==> src/rtl/etapa_id_param_if.sv <==
// etapa_id_param_if: bundle of fetch-side, writeback and ID/EX-side signals
// of the decode stage. The slave modport is the decode stage's view; master
// is the view of whatever surrounds it (fetch, writeback, execute).
interface etapa_id_param_if #(
    parameter int LANES  = 4,
    parameter int ELEM_W = 8
);
    localparam int VW = LANES * ELEM_W;

    // fetch side
    logic              in_valid;
    logic              in_ready;
    logic [13:0]       instruccion;
    logic              dec_rdv, dec_rds, dec_wrv, dec_wrs, sel_dest;
    // writeback side
    logic              wb_wrv, wb_wrs;
    logic [2:0]        wb_dir;
    logic [VW-1:0]     wb_data_vec;
    logic [ELEM_W-1:0] wb_data_sca;
    // ID/EX side
    logic              out_valid;
    logic              out_ready;
    logic [3:0]        opcode;
    logic [2:0]        dir_dest_out;
    logic              dest_is_vec, dest_is_sca;
    logic [VW-1:0]     data_vec1, data_vec2;
    logic [ELEM_W-1:0] data_sca1;
    logic [7:0]        inmediato;
    logic [7:0]        shift;
    logic [VW-1:0]     VFS;

    modport slave (
        input  in_valid, instruccion, dec_rdv, dec_rds, dec_wrv, dec_wrs, sel_dest,
        input  wb_wrv, wb_wrs, wb_dir, wb_data_vec, wb_data_sca,
        input  out_ready,
        output in_ready, out_valid, opcode, dir_dest_out, dest_is_vec, dest_is_sca,
        output data_vec1, data_vec2, data_sca1, inmediato, shift, VFS
    );

    modport master (
        output in_valid, instruccion, dec_rdv, dec_rds, dec_wrv, dec_wrs, sel_dest,
        output wb_wrv, wb_wrs, wb_dir, wb_data_vec, wb_data_sca,
        output out_ready,
        input  in_ready, out_valid, opcode, dir_dest_out, dest_is_vec, dest_is_sca,
        input  data_vec1, data_vec2, data_sca1, inmediato, shift, VFS
    );
endinterface

==> src/rtl/etapa_id_param.sv <==
// etapa_id_param: parametrised decode stage of the vector processor.
// Holds the vector/scalar register banks, a busy-bit scoreboard that stalls
// on RAW/WAW hazards against in-flight writebacks, and a registered ID/EX
// output with valid/ready handshake.
// Optional feature macro: WB_BYPASS_EN -- a writeback in the current cycle
// clears the hazard immediately and its data is forwarded into the capture.
module etapa_id_param #(
    parameter int LANES  = 4,
    parameter int ELEM_W = 8,
    parameter int NVREG  = 8,   // <= 8, addressed by 3 bits
    parameter int NSREG  = 8    // >= LANES, <= 8
) (
    input logic              clk,
    input logic              rst,
    etapa_id_param_if.slave  bus
);
    localparam int VW = LANES * ELEM_W;

    // register banks and scoreboard
    logic [NVREG-1:0][VW-1:0]     vreg_q;
    logic [NSREG-1:0][ELEM_W-1:0] sreg_q;
    logic [NVREG-1:0]             busy_v_q, busy_v_d, set_v, clr_v, busy_v_eff;
    logic [NSREG-1:0]             busy_s_q, busy_s_d, set_s, clr_s, busy_s_eff;

    // ID/EX register
    logic              out_valid_q, out_valid_d;
    logic [3:0]        opcode_q;
    logic [2:0]        dest_q;
    logic              dvec_q, dsca_q;
    logic [VW-1:0]     dv1_q, dv2_q;
    logic [ELEM_W-1:0] ds1_q;
    logic [7:0]        imm_q, shift_q;

    logic [2:0]        src1, src2, dest;
    logic [VW-1:0]     rd_v1, rd_v2;
    logic [ELEM_W-1:0] rd_s;
    logic              bv_src1, bv_src2, bs_src, bv_dest, bs_dest;
    logic              hazard, in_ready, accept;

    assign src1 = bus.instruccion[5:3];
    assign src2 = bus.instruccion[2:0];
    assign dest = bus.sel_dest ? {1'b0, bus.instruccion[9:8]} : bus.instruccion[8:6];

    // per-register set/clear strobes; out-of-range addresses match nothing
    always_comb begin
        for (int i = 0; i < NVREG; i++) begin
            set_v[i] = accept && bus.dec_wrv && (dest == 3'(i));
            clr_v[i] = bus.wb_wrv && (bus.wb_dir == 3'(i));
        end
        for (int i = 0; i < NSREG; i++) begin
            set_s[i] = accept && bus.dec_wrs && (dest == 3'(i));
            clr_s[i] = bus.wb_wrs && (bus.wb_dir == 3'(i));
        end
        // set wins over a same-cycle clear so the new writer stays tracked
        busy_v_d = (busy_v_q & ~clr_v) | set_v;
        busy_s_d = (busy_s_q & ~clr_s) | set_s;
`ifdef WB_BYPASS_EN
        busy_v_eff = busy_v_q & ~clr_v;
        busy_s_eff = busy_s_q & ~clr_s;
`else
        busy_v_eff = busy_v_q;
        busy_s_eff = busy_s_q;
`endif
    end

    // busy lookups and asynchronous bank reads (with optional forwarding)
    always_comb begin
        bv_src1 = 1'b0; bv_src2 = 1'b0; bv_dest = 1'b0;
        bs_src  = 1'b0; bs_dest = 1'b0;
        rd_v1 = '0; rd_v2 = '0; rd_s = '0;
        for (int i = 0; i < NVREG; i++) begin
            if (src1 == 3'(i)) begin bv_src1 = busy_v_eff[i]; rd_v1 = vreg_q[i]; end
            if (src2 == 3'(i)) begin bv_src2 = busy_v_eff[i]; rd_v2 = vreg_q[i]; end
            if (dest == 3'(i)) bv_dest = busy_v_eff[i];
        end
        for (int i = 0; i < NSREG; i++) begin
            if (src2 == 3'(i)) begin bs_src = busy_s_eff[i]; rd_s = sreg_q[i]; end
            if (dest == 3'(i)) bs_dest = busy_s_eff[i];
        end
`ifdef WB_BYPASS_EN
        if (bus.wb_wrv && bus.wb_dir == src1 && int'(src1) < NVREG) rd_v1 = bus.wb_data_vec;
        if (bus.wb_wrv && bus.wb_dir == src2 && int'(src2) < NVREG) rd_v2 = bus.wb_data_vec;
        if (bus.wb_wrs && bus.wb_dir == src2 && int'(src2) < NSREG) rd_s  = bus.wb_data_sca;
`endif
    end

    assign hazard = (bus.dec_rdv && (bv_src1 || bv_src2)) ||
                    (bus.dec_rds && bs_src) ||
                    (bus.dec_wrv && bv_dest) ||
                    (bus.dec_wrs && bs_dest);
    assign in_ready    = !hazard && (!out_valid_q || bus.out_ready);
    assign accept      = bus.in_valid && in_ready;
    assign out_valid_d = accept ? 1'b1 : (bus.out_ready ? 1'b0 : out_valid_q);

    // register banks: synchronous writeback
    always_ff @(posedge clk) begin
        if (rst) begin
            vreg_q <= '0;
            sreg_q <= '0;
        end else begin
            for (int i = 0; i < NVREG; i++) if (clr_v[i]) vreg_q[i] <= bus.wb_data_vec;
            for (int i = 0; i < NSREG; i++) if (clr_s[i]) sreg_q[i] <= bus.wb_data_sca;
        end
    end

    // scoreboard busy bits
    always_ff @(posedge clk) begin
        if (rst) begin
            busy_v_q <= '0;
            busy_s_q <= '0;
        end else begin
            busy_v_q <= busy_v_d;
            busy_s_q <= busy_s_d;
        end
    end

    // ID/EX register: data loads only on accept, valid drains on out_ready
    always_ff @(posedge clk) begin
        if (rst) begin
            out_valid_q <= 1'b0;
            opcode_q <= '0; dest_q <= '0; dvec_q <= 1'b0; dsca_q <= 1'b0;
            dv1_q <= '0; dv2_q <= '0; ds1_q <= '0; imm_q <= '0; shift_q <= '0;
        end else begin
            out_valid_q <= out_valid_d;
            if (accept) begin
                opcode_q <= bus.instruccion[13:10];
                dest_q   <= dest;
                dvec_q   <= bus.dec_wrv;
                dsca_q   <= bus.dec_wrs;
                dv1_q    <= rd_v1;
                dv2_q    <= rd_v2;
                ds1_q    <= rd_s;
                imm_q    <= bus.instruccion[7:0];
                shift_q  <= {5'b0, bus.instruccion[5:3]};
            end
        end
    end

    // scalar registers 0..LANES-1 exported as one vector, reg 0 in the LSBs
    always_comb begin
        bus.VFS = '0;
        for (int i = 0; i < LANES; i++) bus.VFS[i*ELEM_W +: ELEM_W] = sreg_q[i];
    end

    assign bus.in_ready     = in_ready;
    assign bus.out_valid    = out_valid_q;
    assign bus.opcode       = opcode_q;
    assign bus.dir_dest_out = dest_q;
    assign bus.dest_is_vec  = dvec_q;
    assign bus.dest_is_sca  = dsca_q;
    assign bus.data_vec1    = dv1_q;
    assign bus.data_vec2    = dv2_q;
    assign bus.data_sca1    = ds1_q;
    assign bus.inmediato    = imm_q;
    assign bus.shift        = shift_q;
endmodule

==> src/flat_wrapper.sv <==
// flat-port wrapper written by rule: the top's interface ports become plain ports
module etapa_id_param_flat 
#(
    parameter int LANES  = 4,
    parameter int ELEM_W = 8,
    parameter int NVREG  = 8,                               
    parameter int NSREG  = 8                     
)
  (clk, rst, bus_in_valid, bus_instruccion, bus_dec_rdv, bus_dec_rds, bus_dec_wrv, bus_dec_wrs, bus_sel_dest, bus_wb_wrv, bus_wb_wrs, bus_wb_dir, bus_wb_data_vec, bus_wb_data_sca, bus_out_ready, bus_in_ready, bus_out_valid, bus_opcode, bus_dir_dest_out, bus_dest_is_vec, bus_dest_is_sca, bus_data_vec1, bus_data_vec2, bus_data_sca1, bus_inmediato, bus_shift, bus_VFS);
  etapa_id_param_if #(.LANES(LANES), .ELEM_W(ELEM_W)) bus_i ();
  input logic clk;
  input logic rst;
  input wire logic [$bits(bus_i.in_valid)-1:0] bus_in_valid;
  input wire logic [$bits(bus_i.instruccion)-1:0] bus_instruccion;
  input wire logic [$bits(bus_i.dec_rdv)-1:0] bus_dec_rdv;
  input wire logic [$bits(bus_i.dec_rds)-1:0] bus_dec_rds;
  input wire logic [$bits(bus_i.dec_wrv)-1:0] bus_dec_wrv;
  input wire logic [$bits(bus_i.dec_wrs)-1:0] bus_dec_wrs;
  input wire logic [$bits(bus_i.sel_dest)-1:0] bus_sel_dest;
  input wire logic [$bits(bus_i.wb_wrv)-1:0] bus_wb_wrv;
  input wire logic [$bits(bus_i.wb_wrs)-1:0] bus_wb_wrs;
  input wire logic [$bits(bus_i.wb_dir)-1:0] bus_wb_dir;
  input wire logic [$bits(bus_i.wb_data_vec)-1:0] bus_wb_data_vec;
  input wire logic [$bits(bus_i.wb_data_sca)-1:0] bus_wb_data_sca;
  input wire logic [$bits(bus_i.out_ready)-1:0] bus_out_ready;
  output wire logic [$bits(bus_i.in_ready)-1:0] bus_in_ready;
  output wire logic [$bits(bus_i.out_valid)-1:0] bus_out_valid;
  output wire logic [$bits(bus_i.opcode)-1:0] bus_opcode;
  output wire logic [$bits(bus_i.dir_dest_out)-1:0] bus_dir_dest_out;
  output wire logic [$bits(bus_i.dest_is_vec)-1:0] bus_dest_is_vec;
  output wire logic [$bits(bus_i.dest_is_sca)-1:0] bus_dest_is_sca;
  output wire logic [$bits(bus_i.data_vec1)-1:0] bus_data_vec1;
  output wire logic [$bits(bus_i.data_vec2)-1:0] bus_data_vec2;
  output wire logic [$bits(bus_i.data_sca1)-1:0] bus_data_sca1;
  output wire logic [$bits(bus_i.inmediato)-1:0] bus_inmediato;
  output wire logic [$bits(bus_i.shift)-1:0] bus_shift;
  output wire logic [$bits(bus_i.VFS)-1:0] bus_VFS;
  assign bus_i.in_valid = bus_in_valid;
  assign bus_i.instruccion = bus_instruccion;
  assign bus_i.dec_rdv = bus_dec_rdv;
  assign bus_i.dec_rds = bus_dec_rds;
  assign bus_i.dec_wrv = bus_dec_wrv;
  assign bus_i.dec_wrs = bus_dec_wrs;
  assign bus_i.sel_dest = bus_sel_dest;
  assign bus_i.wb_wrv = bus_wb_wrv;
  assign bus_i.wb_wrs = bus_wb_wrs;
  assign bus_i.wb_dir = bus_wb_dir;
  assign bus_i.wb_data_vec = bus_wb_data_vec;
  assign bus_i.wb_data_sca = bus_wb_data_sca;
  assign bus_i.out_ready = bus_out_ready;
  assign bus_in_ready = bus_i.in_ready;
  assign bus_out_valid = bus_i.out_valid;
  assign bus_opcode = bus_i.opcode;
  assign bus_dir_dest_out = bus_i.dir_dest_out;
  assign bus_dest_is_vec = bus_i.dest_is_vec;
  assign bus_dest_is_sca = bus_i.dest_is_sca;
  assign bus_data_vec1 = bus_i.data_vec1;
  assign bus_data_vec2 = bus_i.data_vec2;
  assign bus_data_sca1 = bus_i.data_sca1;
  assign bus_inmediato = bus_i.inmediato;
  assign bus_shift = bus_i.shift;
  assign bus_VFS = bus_i.VFS;
  etapa_id_param #(.LANES(LANES), .ELEM_W(ELEM_W), .NVREG(NVREG), .NSREG(NSREG)) u_core (.clk(clk), .rst(rst), .bus(bus_i));
endmodule
==> config.mk <==
export PLATFORM = ihp-sg13g2
export DESIGN_NAME = etapa_id_param_flat
export DESIGN_NICKNAME = d
export VERILOG_FILES = /design/src/rtl/etapa_id_param_if.sv /design/src/rtl/etapa_id_param.sv /design/src/flat_wrapper.sv
export SDC_FILE = /design/constraint.sdc
export NUM_CORES = 1
export LEC_CHECK = 0
export BUFFER_PORTS_ARGS = -buffer_cell sg13g2_buf_2
export CORE_ASPECT_RATIO = 0.5
export CORE_MARGIN = 20
export CORE_UTILIZATION = 48
export DETAILED_ROUTE_END_ITERATION = 6
export PLACE_DENSITY = 0.66
export SYNTH_ARGS = -nofsm -noshare
export SYNTH_HDL_FRONTEND = slang
export SYNTH_SLANG_ARGS = --single-unit
export TNS_END_PERCENT = 50
==> constraint.sdc <==
create_clock -name clk -period 1.49 [get_ports clk]
set_input_delay 0.0745 -clock clk [delete_from_list [all_inputs] [get_ports clk]]
set_output_delay 0.0745 -clock clk [all_outputs]
set_load 0.05 [all_outputs]
==> results.json, run 1 <==
{
  "slowest_delay_ns": 0.19,
  "crit_start": "u_core.busy_v_eff[2]$_SDFF_PP0_",
  "totalWireLength_um": 118000,
  "dp_cells": 3381,
  "cts_tree": "built",
  "clock_latency_ns": 0.29,
  "routed-via-count": 22318,
  "tightest_slew_ns": 0.444,
  "synth.mux.area_fraction": 0.00647,
  "grt_max_degree": 9,
  "required_ns": 1.62,
  "synthSimpleGateAreaFrac": 0.205,
  "mostFrequentLayoutCells": "655 x nand2_1, 426 x tiehi, 420 x dfrbpq_1, 368 x a21oi_1, 314 x buf_2",
  "via_per_inst": 6.33,
  "period_needed_ns": 1.70,
  "grt_usage": 0.135,
  "ys.flop_type": "dfrbpq_1",
  "clk_pin_slew_worst_paths_ns": 0.03,
  "wl_per_cell_um": 33.6,
  "crit_path_end_kind": "flip-flop",
  "cp_slowest_cell": "dfrbpq_2",
  "place.gp.congestion": 0.542,
  "drv_fanout": 0,
  "r2r-end": "u_core.bus.data_sca1[6]$_SDFFE_PP0P_",
  "cts_inserted_buffers": 63,
  "syn_area_um2": 39900,
  "status": "finished, violations left",
  "timing.setup.tns_ns": -9.09,
  "cp-start-kind": "flip-flop",
  "antenna_cells": 0,
  "grt_pass1_vias": 21754,
  "synth-seq-cells": 426,
  "synth_compound_area_frac": 0.186,
  "port_buffers": 193,
  "r2r-start": "u_core.busy_v_eff[2]$_SDFF_PP0_",
  "powerDensity_nw_per_um2": 548,
  "fillCellCount": 3984,
  "rows": 53,
  "numClockSinks": 426,
  "nWellTaps": 0,
  "die_height_um": 244,
  "stdcell_area_um2": 53500,
  "synth_xor_xnor_area_share": 0,
  "postRouteAntennaNets": 0,
  "synth_comb_area_leader": "simple AND/OR/NAND/NOR gates",
  "drive_gt1_frac": 0.197,
  "syn_inst": 2572,
  "layout_commonest_cell": "nand2_1",
  "wl_metal2_um": 53700,
  "dr_wl_metal3_um": 57400,
  "dr.pass1.iters": 5,
  "peakVddDrop_mv": 28.4,
  "initial_core_util": 0.489,
  "critPathCapture": "u_core.bus.data_sca1[6]$_SDFFE_PP0P_",
  "boundaryPins": 199,
  "core-area_um2": 81500,
  "drv_slew": 0,
  "synth_cell_types": 31,
  "cp.depth": 12,
  "grt_pass1_wl_um": 170000,
  "skew_ns": 0.0109,
  "rsz0062_at_grt": "true",
  "holdCritPathClass": "primary input to flip-flop",
  "cpLargestDelayFamily": "buffers and inverters",
  "route.metal4.wl_um": 6740,
  "antenna_found_initial": 0,
  "worst_ep_arrival_time_ns": 1.84,
  "cts-root-buf": "buf_16",
  "grt-ovfl-total": 0,
  "hold_violations": 0,
  "worstPathCellList": "mux2_1, a22oi_1, o21ai_1, or4_1, a221oi_1, buf_2, buf_2, buf_8, buf_16, buf_8, a21oi_1, nor3_1",
  "violations": "negative setup slack",
  "chipWidth_um": 448,
  "finalCritPeriodShare": 1.14,
  "final_net_count": 3590,
  "cts_buffer_depth": 3,
  "dpl.hpwl_um": 89300,
  "p_leak_nw": 2130,
  "cp_num_buf_inv": 5,
  "finalWorstSetupSlack_ns": -0.211,
  "max_freq_mhz": 588,
  "syn_to_final_growth_pct": 34.3,
  "ys_warn_count": 1,
  "fp.dieArea_um2": 109000,
  "max-cap-violations": 0,
  "htreeDepth": 3,
  "drt_iter0_drc": 1444,
  "stdcell_count": 3523,
  "setup_viol": 107,
  "place_area_um2": 47300,
  "syn_area_per_cell_um2": 15.5,
  "ys_seq_area_frac": 0.524,
  "drcViolationCount": 0,
  "relSlewSlack": 0.823,
  "ff2ff_path_depth": 12,
  "ff2ff_setup_slack_ns": -0.21,
  "crit_fanout": 8,
  "worst-setup-path-type": "flip-flop to flip-flop"
}
-- worst min-delay path by stage --
stage                                    from                                 to  slack [ns]  depth (start not counted)
final                     bus_wb_data_vec[13]    u_core.vreg_q[173]$_SDFFE_PP0P_        0.05                          3
after detailed placement  bus_instruccion[10]  u_core.bus.opcode[0]$_SDFFE_PP0P_        0.26                          3
after CTS                 bus_wb_data_vec[13]    u_core.vreg_q[173]$_SDFFE_PP0P_       0.003                          3
after global routing      bus_wb_data_vec[13]    u_core.vreg_q[173]$_SDFFE_PP0P_        0.01                          3
after floorplan           bus_instruccion[10]  u_core.bus.opcode[0]$_SDFFE_PP0P_        0.18                          2
after global placement    bus_instruccion[10]  u_core.bus.opcode[0]$_SDFFE_PP0P_        0.25                          3
-- cells in the mapped netlist (2+ instances only) --
cell,instances,share of area
a21o_1,6,0.0019
a21oi_1,411,0.094
a221oi_1,3,0.0011
a22oi_1,294,0.080
and2_1,14,0.0032
buf_1,287,0.052
buf_2,12,0.0027
buf_4,31,0.011
buf_8,17,0.010
dfrbpq_1,426,0.52
inv_1,12,0.0016
mux2_1,10,0.0046
mux4_1,2,0.0019
nand2_1,656,0.12
nand2b_1,20,0.0046
nand3_1,33,0.0075
nand3b_1,7,0.0022
nand4_1,75,0.020
nor2_1,29,0.0053
nor2b_1,13,0.0030
nor3_1,154,0.035
nor4_1,2,0.00055
o21ai_1,41,0.0093
or2_1,9,0.0020
or3_1,2,0.00064
-- final cells by class --
cell class	count	area, um^2	area share
timing repair buffer	803	9550	0.178
multi-input combinational	1785	16900	0.316
inverter	12	65.3	0.00122
clock buffer	66	2990	0.0559
sequential	426	20900	0.390
tie	431	3130	0.0584
-- kinds of logic (layout without fill, tap and decap cells) --
logic type,Yosys count,after routing
buffers and inverters,359,881
flip-flops,426,426
multiplexers,12,12
AND/OR/NAND/NOR,1017,1017
AO/OA/AOI/OAI,756,756
other,2,431
-- timing repair --
action / 4_1_cts / 5_1_grt
hold endpoints to repair: 213 / 0
pin swaps: 61 / 52
endpoints found under the setup margin: 107 / 107
setup buffers: 30 / 14
resized for setup: 136 / 140
hold buffers: 42 / 0
-- worst register-to-register path, delay by kind of cell, from the launching register on --
| family | cells | stage delay, ns |
|---|---|---|
| compound gates | 4 | 0.42 |
| simple gates | 2 | 0.32 |
| mux | 1 | 0.12 |
| buf+inv | 5 | 0.48 |
| flops | 1 | 0.19 |
-- registers in the layout, indices dropped and copies added, names as in the netlist --
| name | cells |
|---|---|
| u_core.bus.data_sca1 | 8 |
| u_core.vreg_q | 256 |
| u_core.bus.VFS | 32 |
| u_core.busy_v_eff | 8 |
| u_core.bus.dest_is_sca | 1 |
| u_core.sreg_q | 32 |
| u_core.busy_s_eff | 8 |
| u_core.bus.data_vec2 | 32 |
| u_core.bus.data_vec1 | 32 |
| u_core.bus.inmediato | 8 |
| u_core.bus.dest_is_vec | 1 |
| u_core.bus.out_valid | 1 |
| u_core.bus.dir_dest_out | 3 |
| u_core.bus.opcode | 4 |
-- report_power, final --
group	switching [mW]	internal (mW)
combinational	1.90	1.28
sequential	0.184	16.0
clock	3.54	6.44
total	5.62	23.7
-- stage by stage --
stage | hold WS (ns) | util | setup slack (ns) | power (mW)
after floorplan | 0.184 | - | 0.0905 | 17.7
after global placement | 0.253 | 0.580 | -0.204 | 18.8
after detailed placement | 0.258 | 0.580 | -0.265 | 18.8
after CTS | 0.00252 | 0.641 | -0.148 | 29.0
after global routing | 0.0128 | 0.656 | -0.294 | 29.9
final | 0.0462 | 0.656 | -0.211 | 29.3
-- layer usage --
layer | part of all wire | global-route usage
Metal5 | 0.0033 | 0.000585
Metal4 | 0.057 | 0.00389
Metal2 | 0.45 | 0.301
Metal3 | 0.49 | 0.240
(Power assumes the default switching activity.)
==> inputs of run 2 (changes only) <==
--- a/config.mk
+++ b/config.mk
@@ -11,6 +11,7 @@
 export CORE_UTILIZATION = 48
 export DETAILED_ROUTE_END_ITERATION = 6
 export PLACE_DENSITY = 0.66
+export SETUP_SLACK_MARGIN = 0.15
 export SYNTH_ARGS = -nofsm -noshare
 export SYNTH_HDL_FRONTEND = slang
 export SYNTH_SLANG_ARGS = --single-unit
==> results.json, run 2 (same netlist as run 1, synthesis figures left out) <==
{
  "grt_pass1_vias": 21713,
  "chipWidth_um": 448,
  "skew_ns": 0.00430,
  "crit_path_end_kind": "flip-flop",
  "drcViolationCount": 0,
  "slowest_delay_ns": 0.19,
  "fillCellCount": 4124,
  "drive_gt1_frac": 0.180,
  "violations": "negative setup slack",
  "layout_commonest_cell": "nand2_1",
  "crit_start": "u_core.busy_v_eff[0]$_SDFF_PP0_",
  "nWellTaps": 0,
  "cp_common_cell": "buf_1",
  "peakVddDrop_mv": 19.8,
  "finalCritPeriodShare": 1.15,
  "largest_register_ffs": 256,
  "hold_violations": 0,
  "antenna_cells": 0,
  "netSwitchingPower_mw": 5.47,
  "worst_ep_arrival_time_ns": 1.88,
  "cts_inserted_buffers": 63,
  "drv_fanout": 0,
  "tightest_slew_ns": 0.464,
  "initial_core_util": 0.489,
  "timing.setup.tns_ns": -18.22,
  "grt-ovfl-total": 0,
  "multi_input_area_um2": 16700,
  "syn_to_final_growth_pct": 30.4,
  "place_area_um2": 46800,
  "dpl.hpwl_um": 84500,
  "cp_num_buf_inv": 10,
  "status": "finished, violations left",
  "p_clk_frac": 0.343,
  "worstPathCellList": "mux2_1, a22oi_1, o21ai_1, buf_1, buf_1, buf_1, buf_1, buf_1, buf_1, nor4_2, o21ai_1, buf_4, buf_8, buf_16, buf_8, o21ai_1, a21oi_1",
  "cts-root-buf": "buf_16",
  "cellInternalPower_mw": 23.5,
  "port_buffers": 193,
  "postRouteAntennaNets": 0,
  "combinationalPowerShare": 0.099,
  "p_leak_nw": 2190,
  "totalWireLength_um": 112000,
  "place.gp.congestion": 0.554,
  "cp_slowest_cell": "dfrbpq_2",
  "numClockSinks": 426,
  "boundaryPins": 199,
  "mostFrequentLayoutCells": "655 x nand2_1, 426 x tiehi, 419 x dfrbpq_1, 386 x a21oi_1, 294 x a22oi_1",
  "routed-via-count": 21978,
  "clk_pin_slew_worst_paths_ns": 0.03,
  "grt_usage": 0.129,
  "required_ns": 1.66,
  "core-area_um2": 81500,
  "dr.pass1.iters": 5,
  "r2r-start": "u_core.busy_v_eff[0]$_SDFF_PP0_",
  "max-cap-violations": 0,
  "ff2ff_setup_slack_ns": -0.23,
  "rows": 53,
  "crit_fanout": 5,
  "grt_pass1_wl_um": 165000,
  "drt_iter0_drc": 1560,
  "setup_viol": 107,
  "rsz0062_at_grt": "true",
  "via_per_inst": 6.41,
  "clock_latency_ns": 0.29,
  "stdcell_count": 3430,
  "period_needed_ns": 1.72,
  "dp_cells": 3305,
  "finalWorstSetupSlack_ns": -0.226,
  "grt_max_degree": 9,
  "design_power_total_mw": 29.0,
  "p_seq_frac": 0.557,
  "htreeDepth": 3,
  "cp-start-kind": "flip-flop",
  "stdcell_area_um2": 52000,
  "final_net_count": 3497,
  "relSlewSlack": 0.815,
  "antenna_found_initial": 0,
  "swShare": 0.189,
  "cpLargestDelayFamily": "buffers and inverters",
  "cts_tree": "built",
  "largest_register": "u_core.vreg_q",
  "max_freq_mhz": 583,
  "cts_buffer_depth": 3,
  "holdWs_ns": 0.0373,
  "worst-setup-path-type": "flip-flop to flip-flop",
  "min-delay-start": "bus_wb_data_vec[20]",
  "powerDensity_nw_per_um2": 558,
  "fp.dieArea_um2": 109000,
  "die_height_um": 244,
  "wl_per_cell_um": 32.7,
  "holdCritPathClass": "primary input to flip-flop",
  "seqCellArea_um2": 20900,
  "drv_slew": 0
}
-- run 2: changes by cell type in the layout (fill, tap and decap cells not counted), sizes merged --
cell | previous run | this run
dlygate4sd3 | 42 | 44
buf | 827 | 732
-- run 2: power by group through the flow --
stage	Combinational [mW]	Sequential, mW	Clock [mW]
after floorplan	1.21	16.5	0
after CTS	2.69	16.2	9.96
final	2.88	16.2	9.95
after global routing	3.07	16.2	10.4
after detailed placement	2.45	16.3	0
after global placement	2.42	16.3	0
-- run 2: path summary, 6_finish.rpt --
check	endpoint	cells past startpoint
worst max-delay path	u_core.bus.inmediato[0]$_SDFFE_PP0P_	17
worst min-delay path	u_core.vreg_q[20]$_SDFFE_PP0P_	3
worst max register to register	u_core.bus.inmediato[0]$_SDFFE_PP0P_	17
worst min register to register	u_core.bus.data_vec2[6]$_SDFFE_PP0P_	2
-- run 2: cell type report --
cell class	instances	share of cell area
sequential	426	0.402
inverter	12	0.00126
multi-input combinational	1785	0.321
clock buffer	66	0.0576
timing repair buffer	710	0.158
tie	431	0.0602
-- run 2: per-stage QoR --
| step | util | worst slack [ns] |
|---|---|---|
| global route | 0.638 | -0.323 |
| CTS | 0.628 | -0.260 |
| finish | 0.638 | -0.226 |
| detailed placement | 0.573 | -0.376 |
| global placement | 0.573 | -0.179 |
| floorplan | - | 0.135 |
-- run 2: per-layer routing --
layer / vias to the layer above / routed length, um / global-route usage
Metal4: 31 / 6850 / 0.00931
Metal1: 10600 / - / -
Metal5: - / 359 / 0.000462
Metal2: 10320 / 53100 / 0.301
Metal3: 1027 / 51800 / 0.215
-- run 2: tightest hold or removal path, delay by kind of cell --
| kind | cells | cell delay, ns |
|---|---|---|
| compound gates | 1 | 0.05 |
| simple gates | 1 | 0.05 |
| buf+inv | 1 | 0.11 |
-- run 2: repair_timing --
item / 4_1_cts / 5_1_grt
hold endpoints to repair: 249 / 0
pin swaps: 35 / 42
hold buffers: 44 / 0
gates resized for setup: 89 / 95
setup endpoints to repair: 107 / 107
setup buffers: 13 / 2
